[src/rtl/mantissa_sub48_pipe.sv]
// 2-stage pipelined 48-bit |a-b| with sign, unified or split (28b hi / 20b lo) lanes.
// Optional leading-zero counts on the result when MANT_SUB_LZC_EN is defined.
module mantissa_sub48_pipe #(
  parameter int W_HI = 28,
  parameter int W_LO = 20
) (
  input  logic        clk,
  input  logic        rst,
  input  logic        in_valid,
  output logic        in_ready,
  input  logic [47:0] a,
  input  logic [47:0] b,
  input  logic        ct,
  output logic        out_valid,
  input  logic        out_ready,
  output logic [47:0] diff,
  output logic        sign_hi,
  output logic        sign_lo,
  output logic        ct_out,
  output logic [4:0]  lz_hi,
  output logic [4:0]  lz_lo
);

  localparam int W = W_HI + W_LO;

  logic         adv;
  logic [W_LO:0] sum_lo;
  logic [W_HI:0] sum_hi;
  logic          cin_hi;

  logic         s1_valid_d, s1_valid_q;
  logic [W-1:0] s1_raw_d, s1_raw_q;
  logic         s1_neg_hi_d, s1_neg_hi_q;
  logic         s1_neg_lo_d, s1_neg_lo_q;
  logic         s1_ct_d, s1_ct_q;

  logic         s2_valid_d, s2_valid_q;
  logic [W-1:0] diff_d, diff_q;
  logic         sign_hi_d, sign_hi_q;
  logic         sign_lo_d, sign_lo_q;
  logic         ct_out_d, ct_out_q;
  logic [W-1:0] mag;

  assign adv      = !s2_valid_q || out_ready;
  assign in_ready = !s1_valid_q || adv;

  // a + ~b + 1 per lane; in split mode the hi lane gets its own carry-in.
  always_comb begin
    sum_lo = {1'b0, a[W_LO-1:0]} + {1'b0, ~b[W_LO-1:0]} + {{W_LO{1'b0}}, 1'b1};
    cin_hi = ct ? 1'b1 : sum_lo[W_LO];
    sum_hi = {1'b0, a[W-1:W_LO]} + {1'b0, ~b[W-1:W_LO]} + {{W_HI{1'b0}}, cin_hi};
  end

  always_comb begin
    mag = s1_raw_q;
    if (s1_ct_q) begin
      mag[W-1:W_LO] = s1_neg_hi_q ? -s1_raw_q[W-1:W_LO] : s1_raw_q[W-1:W_LO];
      mag[W_LO-1:0] = s1_neg_lo_q ? -s1_raw_q[W_LO-1:0] : s1_raw_q[W_LO-1:0];
    end else if (s1_neg_hi_q) begin
      mag = -s1_raw_q;
    end
  end

  always_comb begin
    s1_valid_d  = s1_valid_q;
    s1_raw_d    = s1_raw_q;
    s1_neg_hi_d = s1_neg_hi_q;
    s1_neg_lo_d = s1_neg_lo_q;
    s1_ct_d     = s1_ct_q;
    if (in_ready) begin
      s1_valid_d = in_valid;
    end
    if (in_valid && in_ready) begin
      s1_raw_d    = {sum_hi[W_HI-1:0], sum_lo[W_LO-1:0]};
      s1_neg_hi_d = ~sum_hi[W_HI];
      s1_neg_lo_d = ct & ~sum_lo[W_LO];
      s1_ct_d     = ct;
    end
  end

  always_comb begin
    s2_valid_d = s2_valid_q;
    diff_d     = diff_q;
    sign_hi_d  = sign_hi_q;
    sign_lo_d  = sign_lo_q;
    ct_out_d   = ct_out_q;
    if (adv) begin
      s2_valid_d = s1_valid_q;
    end
    if (adv && s1_valid_q) begin
      diff_d    = mag;
      sign_hi_d = s1_neg_hi_q;
      sign_lo_d = s1_neg_lo_q;
      ct_out_d  = s1_ct_q;
    end
  end

  always_ff @(posedge clk or posedge rst) begin
    if (rst) begin
      s1_valid_q  <= 1'b0;
      s1_raw_q    <= '0;
      s1_neg_hi_q <= 1'b0;
      s1_neg_lo_q <= 1'b0;
      s1_ct_q     <= 1'b0;
      s2_valid_q  <= 1'b0;
      diff_q      <= '0;
      sign_hi_q   <= 1'b0;
      sign_lo_q   <= 1'b0;
      ct_out_q    <= 1'b0;
    end else begin
      s1_valid_q  <= s1_valid_d;
      s1_raw_q    <= s1_raw_d;
      s1_neg_hi_q <= s1_neg_hi_d;
      s1_neg_lo_q <= s1_neg_lo_d;
      s1_ct_q     <= s1_ct_d;
      s2_valid_q  <= s2_valid_d;
      diff_q      <= diff_d;
      sign_hi_q   <= sign_hi_d;
      sign_lo_q   <= sign_lo_d;
      ct_out_q    <= ct_out_d;
    end
  end

  assign out_valid = s2_valid_q;
  assign diff      = diff_q;
  assign sign_hi   = sign_hi_q;
  assign sign_lo   = sign_lo_q;
  assign ct_out    = ct_out_q;

`ifdef MANT_SUB_LZC_EN
  logic [4:0] lz_hi_d, lz_hi_q;
  logic [4:0] lz_lo_d, lz_lo_q;

  // Both lanes always counted; unified consumers chain lz_lo when lz_hi is full width.
  function automatic logic [4:0] lzc_hi(input logic [W_HI-1:0] v);
    logic [4:0] n;
    logic       found;
    n     = 5'd0;
    found = 1'b0;
    for (int i = W_HI - 1; i >= 0; i--) begin
      if (!found) begin
        if (v[i]) found = 1'b1;
        else      n = n + 5'd1;
      end
    end
    return n;
  endfunction

  function automatic logic [4:0] lzc_lo(input logic [W_LO-1:0] v);
    logic [4:0] n;
    logic       found;
    n     = 5'd0;
    found = 1'b0;
    for (int i = W_LO - 1; i >= 0; i--) begin
      if (!found) begin
        if (v[i]) found = 1'b1;
        else      n = n + 5'd1;
      end
    end
    return n;
  endfunction

  always_comb begin
    lz_hi_d = lz_hi_q;
    lz_lo_d = lz_lo_q;
    if (adv && s1_valid_q) begin
      lz_hi_d = lzc_hi(mag[W-1:W_LO]);
      lz_lo_d = lzc_lo(mag[W_LO-1:0]);
    end
  end

  always_ff @(posedge clk or posedge rst) begin
    if (rst) begin
      lz_hi_q <= 5'd0;
      lz_lo_q <= 5'd0;
    end else begin
      lz_hi_q <= lz_hi_d;
      lz_lo_q <= lz_lo_d;
    end
  end

  assign lz_hi = lz_hi_q;
  assign lz_lo = lz_lo_q;
`else
  assign lz_hi = 5'd0;
  assign lz_lo = 5'd0;
`endif

endmodule

[config.mk]
export PLATFORM = asap7
export DESIGN_NAME = mantissa_sub48_pipe
export DESIGN_NICKNAME = d
export VERILOG_FILES = /design/src/rtl/mantissa_sub48_pipe.sv
export SDC_FILE = /design/constraint.sdc
export NUM_CORES = 1
export LEC_CHECK = 0
export BUFFER_PORTS_ARGS = -buffer_cell BUFx2_ASAP7_75t_R
export CAP_MARGIN = 40
export CORE_UTILIZATION = 58
export CORNER = TC
export DETAILED_ROUTE_END_ITERATION = 6
export HOLD_SLACK_MARGIN = 3.0
export PLACE_DENSITY = 0.83
export REMOVE_ABC_BUFFERS = 1
export SYNTH_ARGS = -nofsm -noshare
export SYNTH_HDL_FRONTEND = slang
export SYNTH_SLANG_ARGS = --single-unit
[constraint.sdc]
# times in ps, capacitances in fF
create_clock -name clk -period 980 [get_ports clk]
set_input_delay 147 -clock clk [delete_from_list [all_inputs] [get_ports clk]]
set_output_delay 147 -clock clk [all_outputs]
set_load 1 [all_outputs]
# After elaboration in Yosys (flattened, before gate mapping)
# Index checks and enable logic that the tools add are counted.
dict set report word_totals {
  reg_bits 104
  inputBits 101
  output_inout_bits 63
  elab_cells 33
}
dict set report classes {
  n_addsub 7
  mux 5
  bitwise 5
  reduce_logical 6
}
# op n
set op_table {}
lappend op_table {{$mux 48} 2}
lappend op_table {{$neg 48->48} 1}
lappend op_table {{$add 28x28->29} 1}
lappend op_table {{$add 29x1->29} 1}
lappend op_table {{$mux 28} 1}
lappend op_table {{$neg 28->28} 1}
lappend op_table {{$not 28->28} 1}
lappend op_table {{$add 20x20->21} 1}
lappend op_table {{$add 21x1->21 const B} 1}
lappend op_table {{$mux 20} 1}
lappend op_table {{$neg 20->20} 1}
lappend op_table {{$not 20->20} 1}
lappend op_table {{$logic_and 1x1->1} 2}
lappend op_table {{$logic_not 1->1} 2}
lappend op_table {{$logic_or 1x1->1} 2}
lappend op_table {{$not 1->1} 2}
lappend op_table {{$and 1x1->1} 1}
lappend op_table {{$mux 1} 1}

# Logic depth before layout (Yosys ltp)
# Gate-level depths: netlist of the first run.
dict set report depth {
  word_depth 6
  depth_mapped 26
  depth_no_buf 26
}

# Worst setup path before layout of the first run
# OpenSTA, ideal clock, no wires.
dict set report synth_timing {
  path_type {in2reg}
  from {input port a[0]}
  to {register s1_raw_q[46]}
  setup_ps 19.3
  t_arrival_ps 821.3
  required_time_ps 960.7
  setup_slack_ps 139.3
  stages 26
  n_path_buf 0
  path_cell_list {INVx1 AND2x2 FAx1 MAJx2 OA21x2 OA21x2 OA21x2 AO21x1 MAJx2 MAJx2 MAJx2 MAJx2 NOR2x1 FAx1 INVx1 FAx1 MAJx2 MAJx2 OA21x2 AO21x1 AO21x1 AO21x1 AND2x2 AO221x1 XOR2x2 AO21x1}
}
dict set report synth_via {
  elab_chain_len 4
}
# element line_no
set synth_rtl {}
lappend synth_rtl {{start: declaration} 11} ;# input logic [47:0] a,
lappend synth_rtl {{$add 20x20->21} 49} ;# sum_lo = {1'b0, a[W_LO-1:0]} + {1'b0, ~b[W_LO-1:0]} + {{W_LO{1'b0}}, 1'b1};
lappend synth_rtl {{$add 21x1->21} 49}
lappend synth_rtl {{$mux 1} 50} ;# cin_hi = ct ? 1'b1 : sum_lo[W_LO];
lappend synth_rtl {{$add 29x1->29} 51} ;# sum_hi = {1'b0, a[W-1:W_LO]} + {1'b0, ~b[W-1:W_LO]} + {{W_HI{1'b0}}, cin_hi};
lappend synth_rtl {{end signal: assignment} 112} ;# s1_raw_q <= s1_raw_d;
lappend synth_rtl {{end: declaration} 32} ;# logic [W-1:0] s1_raw_d, s1_raw_q;
# No other way between the ends.
# A chain may end at the register's enable or synchronous reset.

# Worst setup path after layout of the first run
# Same ends and word-level chain as after synthesis.

==> results of run 1 <==
-- stage by stage --
step                      hold WS (ps)  power [mW]  setup WS (ps)
final                             60.8       0.502            143
after global routing              62.8       0.521            126
after CTS                         61.3       0.504            145
after detailed placement          63.2       0.440           76.7
after global placement            62.8       0.436           83.6
after floorplan                   59.9       0.383            135
-- cells by family after synthesis --
family          count (synthesis)  synth area share
flops                         104             0.329
simple gates                  252             0.193
buf+inv                       162            0.0700
other cells                     2          0.000730
fa+ha+maj                      51            0.0583
compound gates                217             0.186
xor+xnor                      121             0.162
-- synth_stat cells (34+ instances only) --
master / n
INVx1: 123
AO21x1: 109
XNOR2x2: 65
BUFx2: 36
MAJx2: 47
DFFASRHQNx1: 104
AND2x2: 71
AND3x1: 34
NOR2x1: 46
OA21x2: 54
XOR2x2: 52
NAND2x1: 42
-- area by class of cell --
cell class                      count  area [um^2]
Multi-Input combinational cell    641         71.9
Fill cell                        1104         62.4
Sequential cell                   104         39.4
Timing Repair Buffer              159         11.9
Inverter                          123         5.41
Tie cell                          114         4.99
Tap cell                          104         3.03
Clock buffer                       10         1.09
Clock inverter                      6        0.714
-- per-layer routing --
metal / track usage / up-vias / part of all wire / wire length, um
M7: 0 / - / 0 / 0
M6: 0 / 0 / 0 / 0
M5: 0.0294 / 0 / 0.038 / 84
M4: 0.0323 / 98 / 0.12 / 274
M3: 0.190 / 500 / 0.46 / 1020
M2: 0.249 / 4562 / 0.38 / 843
M1: - / 3344 / - / -
-- path summary, 6_finish.rpt --
kind                                          from                       end  cells after the start
max reg2reg                s1_raw_q[0]$_DFFE_PP0P_      diff[46]$_DFFE_PP0P_                     11
min reg2reg                 s1_valid_q$_DFFE_PP0P_     out_valid$_DFFE_PP0P_                      1
max                                           a[0]  s1_raw_q[46]$_DFFE_PP0P_                     27
min in group asynchronous                      rst       diff[3]$_DFFE_PP0P_                      2
min                         s1_valid_q$_DFFE_PP0P_     out_valid$_DFFE_PP0P_                      1
max in group asynchronous                      rst  s1_raw_q[42]$_DFFE_PP0P_                      4
-- registers in the layout (all words and copies together) (netlist names) --
register	cells
ct_out	1
diff	48
out_valid	1
s1_ct_q	1
s1_neg_hi_q	1
s1_neg_lo_q	1
s1_raw_q	48
s1_valid_q	1
sign_hi	1
sign_lo	1
-- report_power, final --
part / internal, mW / total, mW / switching (mW)
combinational: 0.139 / 0.240 / 0.101
sequential: 0.163 / 0.195 / 0.0327
clock: 0.0231 / 0.0665 / 0.0434
==> impl_metrics.toml, run 1 <==
[status]
outcome = "finished, final reports clean"

[pwr]
powerDensity_nw_per_um2 = 3630
total_leakage_power_nw = 91.9
vdd_drop_max_mv = 1.11

[yosys]
syn_area_um2 = 120
ys.flop_type = "DFFASRHQNx1"
ys_warn_count = 1
synth_cell_types = 43
async_flop_share = 1.00
netlist_instances = 909
ys_top_cells_by_area = "DFFASRHQNx1 (33%), XNOR2x2 (8.7%), AO21x1 (8.0%)"
yosys_register_bits = 104
synth.top_cell.area_share = 0.329
avgSynthCellArea_um2 = 0.132
netlist.top_cell.by_area = "DFFASRHQNx1"
yosysSeqAreaShare = 0.329

[placed_design]
io_buffers = 153
post-dp-hpwl_um = 1770
finalWeightedCongestion = 0.544
place_area_um2 = 137
place_inst = 1245

[routing]
first_pass_iters = 4
via_per_inst = 6.74
vias = 8504
drc = 0
drt_iter0_drc = 209
postRouteAntennaNets = 0
wl_per_cell_um = 1.76
routed_wirelength_um = 2220

[floorplanning]
die_h_um = 16.4
fp-row-count = 52
fp.dieArea_um2 = 268
die_x_um = 16.4
initial_utilization = 0.596
ios = 164
coreArea_um2 = 201

[worst_setup_path]
critPathMaxStageDelay_ps = 36
crit_fanout = 3
slowest_stage = "MAJx2"
path_buf_inv = 3
critPathLaunchType = "input port"
critPathArrivalTime_ps = 885
critical_path.top_delay_family = "adder cells"
worst-r2r-setup-slack_ps = 500
crit_top_cell = "MAJx2"
required_ps = 1029
crit_path_end_kind = "register"
crit_type = "in2reg"

[timing]
setup_tns_ps = 0
grt_setup_unrepaired = "false"
max-slew-margin-rel = 0.238
slew_violations = 0
setup_violations = 0
finalHoldViolCount = 0
min_period_over_period = 0.854
worstMarginPinSlew_ps = 244
max_freq_ghz = 1.20
skew_ps = 6.24
fin_crit_ps = 837

[global_route]
gr-total-overflow = 0
grt_max_degree = 62
grt_use_total = 0.101
grt_pass1_vias = 7917
grt_pass1_wl_um = 3600

[cts]
clockBufferDepth = 2
clk_pin_slew_ps = 31
clk-insertion-delay-late_ps = 68
cts_tree = "done"
cts-hold-fix-buffers = 0
cts_buffers = 9
clock_sinks = 104
cts-root-buf = "BUFx4"
h-tree-depth = 3
cts_resized = 0
cts_setup_buffers = 0

[cells_and_area]
areaGrowthSynthToFinish_pct = 15.6
fin_area_um2 = 139
final_cells = 1261
final_nets = 1257
mostFrequentLayoutCells = "BUFx2 (153), INVx1 (122), AO21x1 (109), DFFASRHQNx1 (104), TIEHIx1 (104)"
final_common_cell = "BUFx2"
drive_above_1_share = 0.431
final_util = 0.689
n_antenna_cell = 0

[run]
cap_violations = 0

[hold_path]
hold_path_class = "reg2reg"
No activity file was read; power rests on OpenSTA's default activity.
==> run 2: changes to the inputs <==
--- a/config.mk
+++ b/config.mk
@@ -5,6 +5,7 @@
 export SDC_FILE = /design/constraint.sdc
 export NUM_CORES = 1
 export LEC_CHECK = 0
+export ABC_AREA = 1
 export BUFFER_PORTS_ARGS = -buffer_cell BUFx2_ASAP7_75t_R
 export CAP_MARGIN = 40
 export CORE_UTILIZATION = 58
==> run 2 against run 1 <==
Against the previous run: clock skew decreased by 1.1 ps; cell count increased by 11%; sequential power about the same; first-iteration DRC count decreased by 0.48%; via count increased by 6.9%; combinational power increased by 5%; synthesized cell count increased by 15%; register-to-register slack improved by 23 ps; global-route usage increased by 0.11 points; critical endpoint is now s1_raw_q[40]$_DFFE_PP0P_.
==> impl_metrics.toml, run 2 <==
[status]
outcome = "finished, final reports clean"

[cells_and_area]
num-fill-cells = 1195
final_common_cell = "INVx1"
n_antenna_cell = 0
final_nets = 1398
final_cells = 1406
areaGrowthSynthToFinish_pct = 15.2
drive_above_1_share = 0.284
mostFrequentLayoutCells = "INVx1 (176), AO21x1 (159), BUFx2 (154), NOR2x1 (138)"

[yosys]
yosysSeqAreaShare = 0.307
ys_warn_count = 1
synth_cell_types = 41
avgSynthCellArea_um2 = 0.122
netlist_instances = 1049
ys.flop_type = "DFFASRHQNx1"
async_flop_share = 1.00
ys_top_cells_by_count = "INVx1 (177), AO21x1 (159), NOR2x1 (138), DFFASRHQNx1 (104), AND2x2 (60)"
yosys_register_bits = 104
syn_area_um2 = 128
synth.top_cell.area_share = 0.307
ys_top_cells_by_area = "DFFASRHQNx1 (31%), AO21x1 (11%), NOR2x1 (9.4%)"
synth.most_common_cell = "INVx1"
netlist.top_cell.by_area = "DFFASRHQNx1"

[floorplanning]
initial_utilization = 0.593
die_h_um = 16.9
ios = 164
fp-row-count = 54
die_x_um = 16.9
coreArea_um2 = 217
fp.dieArea_um2 = 285

[timing]
grt_setup_unrepaired = "false"
worstMarginPinSlew_ps = 274
fin_crit_ps = 729
finalHoldViolCount = 0
min_period_over_period = 0.744
setup_violations = 0
setup_tns_ps = 0
max-slew-margin-rel = 0.143
fin_hold_ws_ps = 55.2
max_freq_ghz = 1.37
skew_ps = 5.17
slew_violations = 0

[placed_design]
place_inst = 1390
post-dp-hpwl_um = 1960
io_buffers = 153
finalWeightedCongestion = 0.539

[routing]
routed_wirelength_um = 2370
drc = 0
vias = 9089
postRouteAntennaNets = 0
drt_iter0_drc = 208
first_pass_iters = 3
via_per_inst = 6.46
wl_per_cell_um = 1.68

[worst_setup_path]
crit_type = "in2reg"
crit_cells = 27
required_ps = 1027
critPathMaxStageDelay_ps = 40
critPathLaunchType = "input port"
crit_path_end_kind = "register"
crit_top_cell = "OAI21x1"
crit_fanout = 4
path_buf_inv = 4
slowest_stage = "OR4x1"
critPathArrivalTime_ps = 775
reg2reg_depth = 13
critical_path.top_delay_family = "compound AO/OA/AOI/OAI gates"

[cts]
cts-hold-fix-buffers = 0
h-tree-depth = 3
clockBufferDepth = 2
clk_pin_slew_ps = 29
clk-insertion-delay-late_ps = 68
cts_setup_buffers = 0
cts_tree = "done"
cts-root-buf = "BUFx4"
clock_sinks = 104
cts_resized = 0
cts_buffers = 9

[hold_path]
hold_path_class = "reg2reg"
whs_path_depth = 1

[global_route]
grt_max_degree = 91
grt_use_total = 0.102
grt_pass1_vias = 8469
gr-total-overflow = 0
grt_pass1_wl_um = 3880

[pwr]
powerDensity_nw_per_um2 = 3530
vdd_drop_max_mv = 1.09
total_leakage_power_nw = 95.1

[run]
cap_violations = 0
run 2: area by class of cell:
cell class              count  area (um^2)  area share
multi-input cells         726         78.3       0.529
clock inverters             3        0.262     0.00177
tie cells                 114         4.99      0.0337
clock buffers              13         1.57      0.0106
inverters                 179         7.89      0.0533
flip-flops and latches    104         39.4       0.266
repair buffers            159         12.4      0.0836
well taps                 108         3.15      0.0213
run 2: kinds of logic after synthesis:
kind of cell,synth area share
xor+xnor,0.131
fa+ha+maj,0.00942
flops,0.307
compound gates,0.217
buf+inv,0.0827
other cells,0.000681
simple gates,0.253
run 2: through the flow:
stage	setup slack (ps)	total power, mW	utilization	area [um^2]
2_1_floorplan	225	0.398	-	131
4_1_cts	249	0.524	0.684	148
3_3_place_gp	184	0.449	0.672	145
5_1_grt	223	0.543	0.684	148
3_5_place_dp	174	0.453	0.675	146
6_report	251	0.522	0.684	148
run 2: layer usage:
layer	part of all wire	routed length (um)	global-route usage	up-vias
M4	0.12	279	0.0301	87
M6	0	0	0	0
M2	0.38	897	0.252	4774
M7	0	0	0	-
M3	0.47	1110	0.196	531
M1	-	-	-	3697
M5	0.035	84	0.0270	0
run 2: report_power, final:
part | switching [mW] | total (mW) | internal (mW) | leakage [nW]
Combinational | 0.122 | 0.253 | 0.131 | 74.8
Sequential | 0.0386 | 0.197 | 0.159 | 17.9
Clock | 0.0413 | 0.0723 | 0.0310 | 2.30
run 2: final timing paths:
kind / from / endpoint / slack [ps]
setup / recovery: b[0] / s1_raw_q[40]$_DFFE_PP0P_ / 251
hold / removal: diff[4]$_DFFE_PP0P_ / diff[4]$_DFFE_PP0P_ / 55
setup reg to reg: s1_raw_q[1]$_DFFE_PP0P_ / diff[32]$_DFFE_PP0P_ / 524
hold reg to reg: diff[4]$_DFFE_PP0P_ / diff[4]$_DFFE_PP0P_ / 55
max in group asynchronous: rst / diff[14]$_DFFE_PP0P_ / 745
min in group asynchronous: rst / diff[44]$_DFFE_PP0P_ / 90
==> run 3: changes to the inputs <==
--- a/config.mk
+++ b/config.mk
@@ -5,7 +5,7 @@
 export SDC_FILE = /design/constraint.sdc
 export NUM_CORES = 1
 export LEC_CHECK = 0
-export ABC_AREA = 1
+export ABC_AREA = 0
 export BUFFER_PORTS_ARGS = -buffer_cell BUFx2_ASAP7_75t_R
 export CAP_MARGIN = 40
 export CORE_UTILIZATION = 58
==> constraint.sdc (replaced) <==
# times in ps, capacitances in fF
create_clock -name clk -period 730 [get_ports clk]
set_input_delay 109.5 -clock clk [delete_from_list [all_inputs] [get_ports clk]]
set_output_delay 109.5 -clock clk [all_outputs]
set_load 1 [all_outputs]
==> run 3 against run 2 <==
Against the previous run: the run now ends with negative setup slack unresolved; wire length shrank 3.5%; hold slack worse by 6.5 ps; final area decreased by 1.7%; global-route usage grew 0.19 points; combinational power rose by 34%; cell count shrank 5.0%; via count shrank 1.9%.
==> impl_metrics.toml, run 3 (same netlist as run 1, synthesis figures left out) <==
[floorplanning]
ios = 164
fp.dieArea_um2 = 268
die_x_um = 16.4
initial_utilization = 0.596
coreArea_um2 = 201
fp-row-count = 52
die_h_um = 16.4

[worst_setup_path]
critPathArrivalTime_ps = 792
crit_top_cell = "MAJx2"
critPathLaunchType = "input port"
r2r-start = "s1_raw_q[0]$_DFFE_PP0P_"
worst-r2r-setup-slack_ps = 250
crit_fanout = 3
required_ps = 779
slowest_stage = "MAJx2"
critical_path.top_delay_family = "adder cells"
timing.rr.end = "diff[46]$_DFFE_PP0P_"
crit_type = "in2reg"
critPathMaxStageDelay_ps = 36
crit_path_end_kind = "register"
path_buf_inv = 3
reg2reg_depth = 11

[timing]
fin_crit_ps = 743
worstMarginPinSlew_ps = 254
setup_violations = 8
max_freq_ghz = 1.35
fin_hold_ws_ps = 48.7
finalHoldViolCount = 0
min_period_over_period = 1.02
grt_setup_unrepaired = "true"
max-slew-margin-rel = 0.205
slew_violations = 0
skew_ps = 5.30
layout_setup_ws_ps = -12.9

[pwr]
total_leakage_power_nw = 101
switching_share = 0.345
power_frac_comb = 0.482
power_switching_mw = 0.242
p_seq_frac = 0.375
vdd_drop_max_mv = 1.52
clkPwrFrac = 0.143
internal-power_mw = 0.459
powerDensity_nw_per_um2 = 4820

[cts]
cts_tree = "done"
clk_pin_slew_ps = 32
clk-insertion-delay-late_ps = 68
clock_sinks = 104
cts_buffers = 9
cts-root-buf = "BUFx4"
cts-hold-fix-buffers = 0
h-tree-depth = 3
clockBufferDepth = 2

[placed_design]
finalWeightedCongestion = 0.540
io_buffers = 153
dp_slack_ps = -117
post-dp-hpwl_um = 1790
place_inst = 1305
place_area_um2 = 142

[cells_and_area]
final_util = 0.724
num-fill-cells = 1080
n_antenna_cell = 0
drive_above_1_share = 0.468
final_common_cell = "BUFx2"
mostFrequentLayoutCells = "BUFx2 (152), INVx1 (121), AO21x1 (107), DFFASRHQNx1 (104), TIEHIx1 (104)"
final_cells = 1336
fin_area_um2 = 146
final_nets = 1332
areaGrowthSynthToFinish_pct = 21.4

[global_route]
grt_pass1_wl_um = 3720
grt_max_degree = 62
gr-total-overflow = 0
grt_use_total = 0.104
grt_pass1_vias = 8197

[routing]
vias = 8915
drc = 0
wl_per_cell_um = 1.71
drt_iter0_drc = 153
postRouteAntennaNets = 0
via_per_inst = 6.67
first_pass_iters = 4
routed_wirelength_um = 2290

[hold_path]
hold_path_class = "in2async"

[run]
cap_violations = 0

[status]
outcome = "finished, violations left"
violations = "negative setup slack"
## run 3: changes by cell type in the layout (fill, tap and decap cells not counted), moves of 9 or more
cell	before	now
NOR2x1	138	46
BUFx3	2	79
INVx1	176	121
AO21x1	159	107
MAJx2	3	47
OA21x2	13	54
OAI21x1	47	15
AOI21x1	28	9
XNOR2x2	53	65
AND2x2	60	70
NAND2x1	51	42
NAND3x1	9	0
## run 3: per-layer routing
metal / track usage / routed length [um] / share of wire
M6: 0 / 0 / 0
M2: 0.249 / 839 / 0.37
M5: 0.0297 / 85 / 0.037
M4: 0.0344 / 288 / 0.13
M3: 0.200 / 1070 / 0.47
M7: 0 / 0 / 0
## run 3: worst register-to-register path, stage by stage, from the launching register on
cell and delay, ps:
DFFASRHQNx1 91, AND5x2 55, AND5x2 54, AO31x2 34
AND3x2 34, AND2x4 24, AND3x4 35, AO21x2 31
OA21x2 29, OA21x2 26, XOR2x1 23, OA21x2 25
## run 3: power by group through the flow
stage / Clock, mW / Combinational (mW) / Sequential [mW]
final: 0.100 / 0.338 / 0.263
after global routing: 0.106 / 0.355 / 0.266
after CTS: 0.100 / 0.338 / 0.263
after detailed placement: 0 / 0.334 / 0.267
after global placement: 0 / 0.330 / 0.266
after floorplan: 0 / 0.251 / 0.263
## run 3: worst max-delay path by stage
| stage | startpoint | slack [ps] | to | depth (start not counted) |
|---|---|---|---|---|
| floorplan | a[0] | -77 | s1_raw_q[46]$_DFFE_PP0P_ | 26 |
| CTS | a[0] | -10 | s1_raw_q[46]$_DFFE_PP0P_ | 27 |
| global placement | a[0] | -111 | s1_raw_q[46]$_DFFE_PP0P_ | 27 |
| global route | a[0] | -28 | s1_raw_q[44]$_DFFE_PP0P_ | 27 |
| finish | a[0] | -13 | s1_raw_q[46]$_DFFE_PP0P_ | 27 |
| detailed placement | a[0] | -117 | s1_raw_q[46]$_DFFE_PP0P_ | 27 |
## run 3: cell type report
cell class                      instances  area (um^2)  share of cell area
Timing Repair Buffer                  234         18.7               0.129
Clock inverter                          4        0.423             0.00291
Inverter                              123         5.44              0.0374
Clock buffer                           12         1.47              0.0101
Multi-Input combinational cell        641         72.0               0.495
Tap cell                              104         3.03              0.0208
Sequential cell                       104         39.4               0.271
Tie cell                              114         4.99              0.0343
## run 3: repair_timing
item                                   CTS  global route
cloned                                   0             0
resized for setup                        9             0
setup buffers                            8             6
endpoints found under the hold margin    0             0
pin swaps                               26            16
setup endpoints to repair               13            13
## run 3: per-stage QoR
stage / power (mW) / TNS [ps]
6_report: 0.701 / -58.6
3_3_place_gp: 0.597 / -1362
5_1_grt: 0.727 / -217
3_5_place_dp: 0.601 / -1482
4_1_cts: 0.700 / -31.9
2_1_floorplan: 0.514 / -571
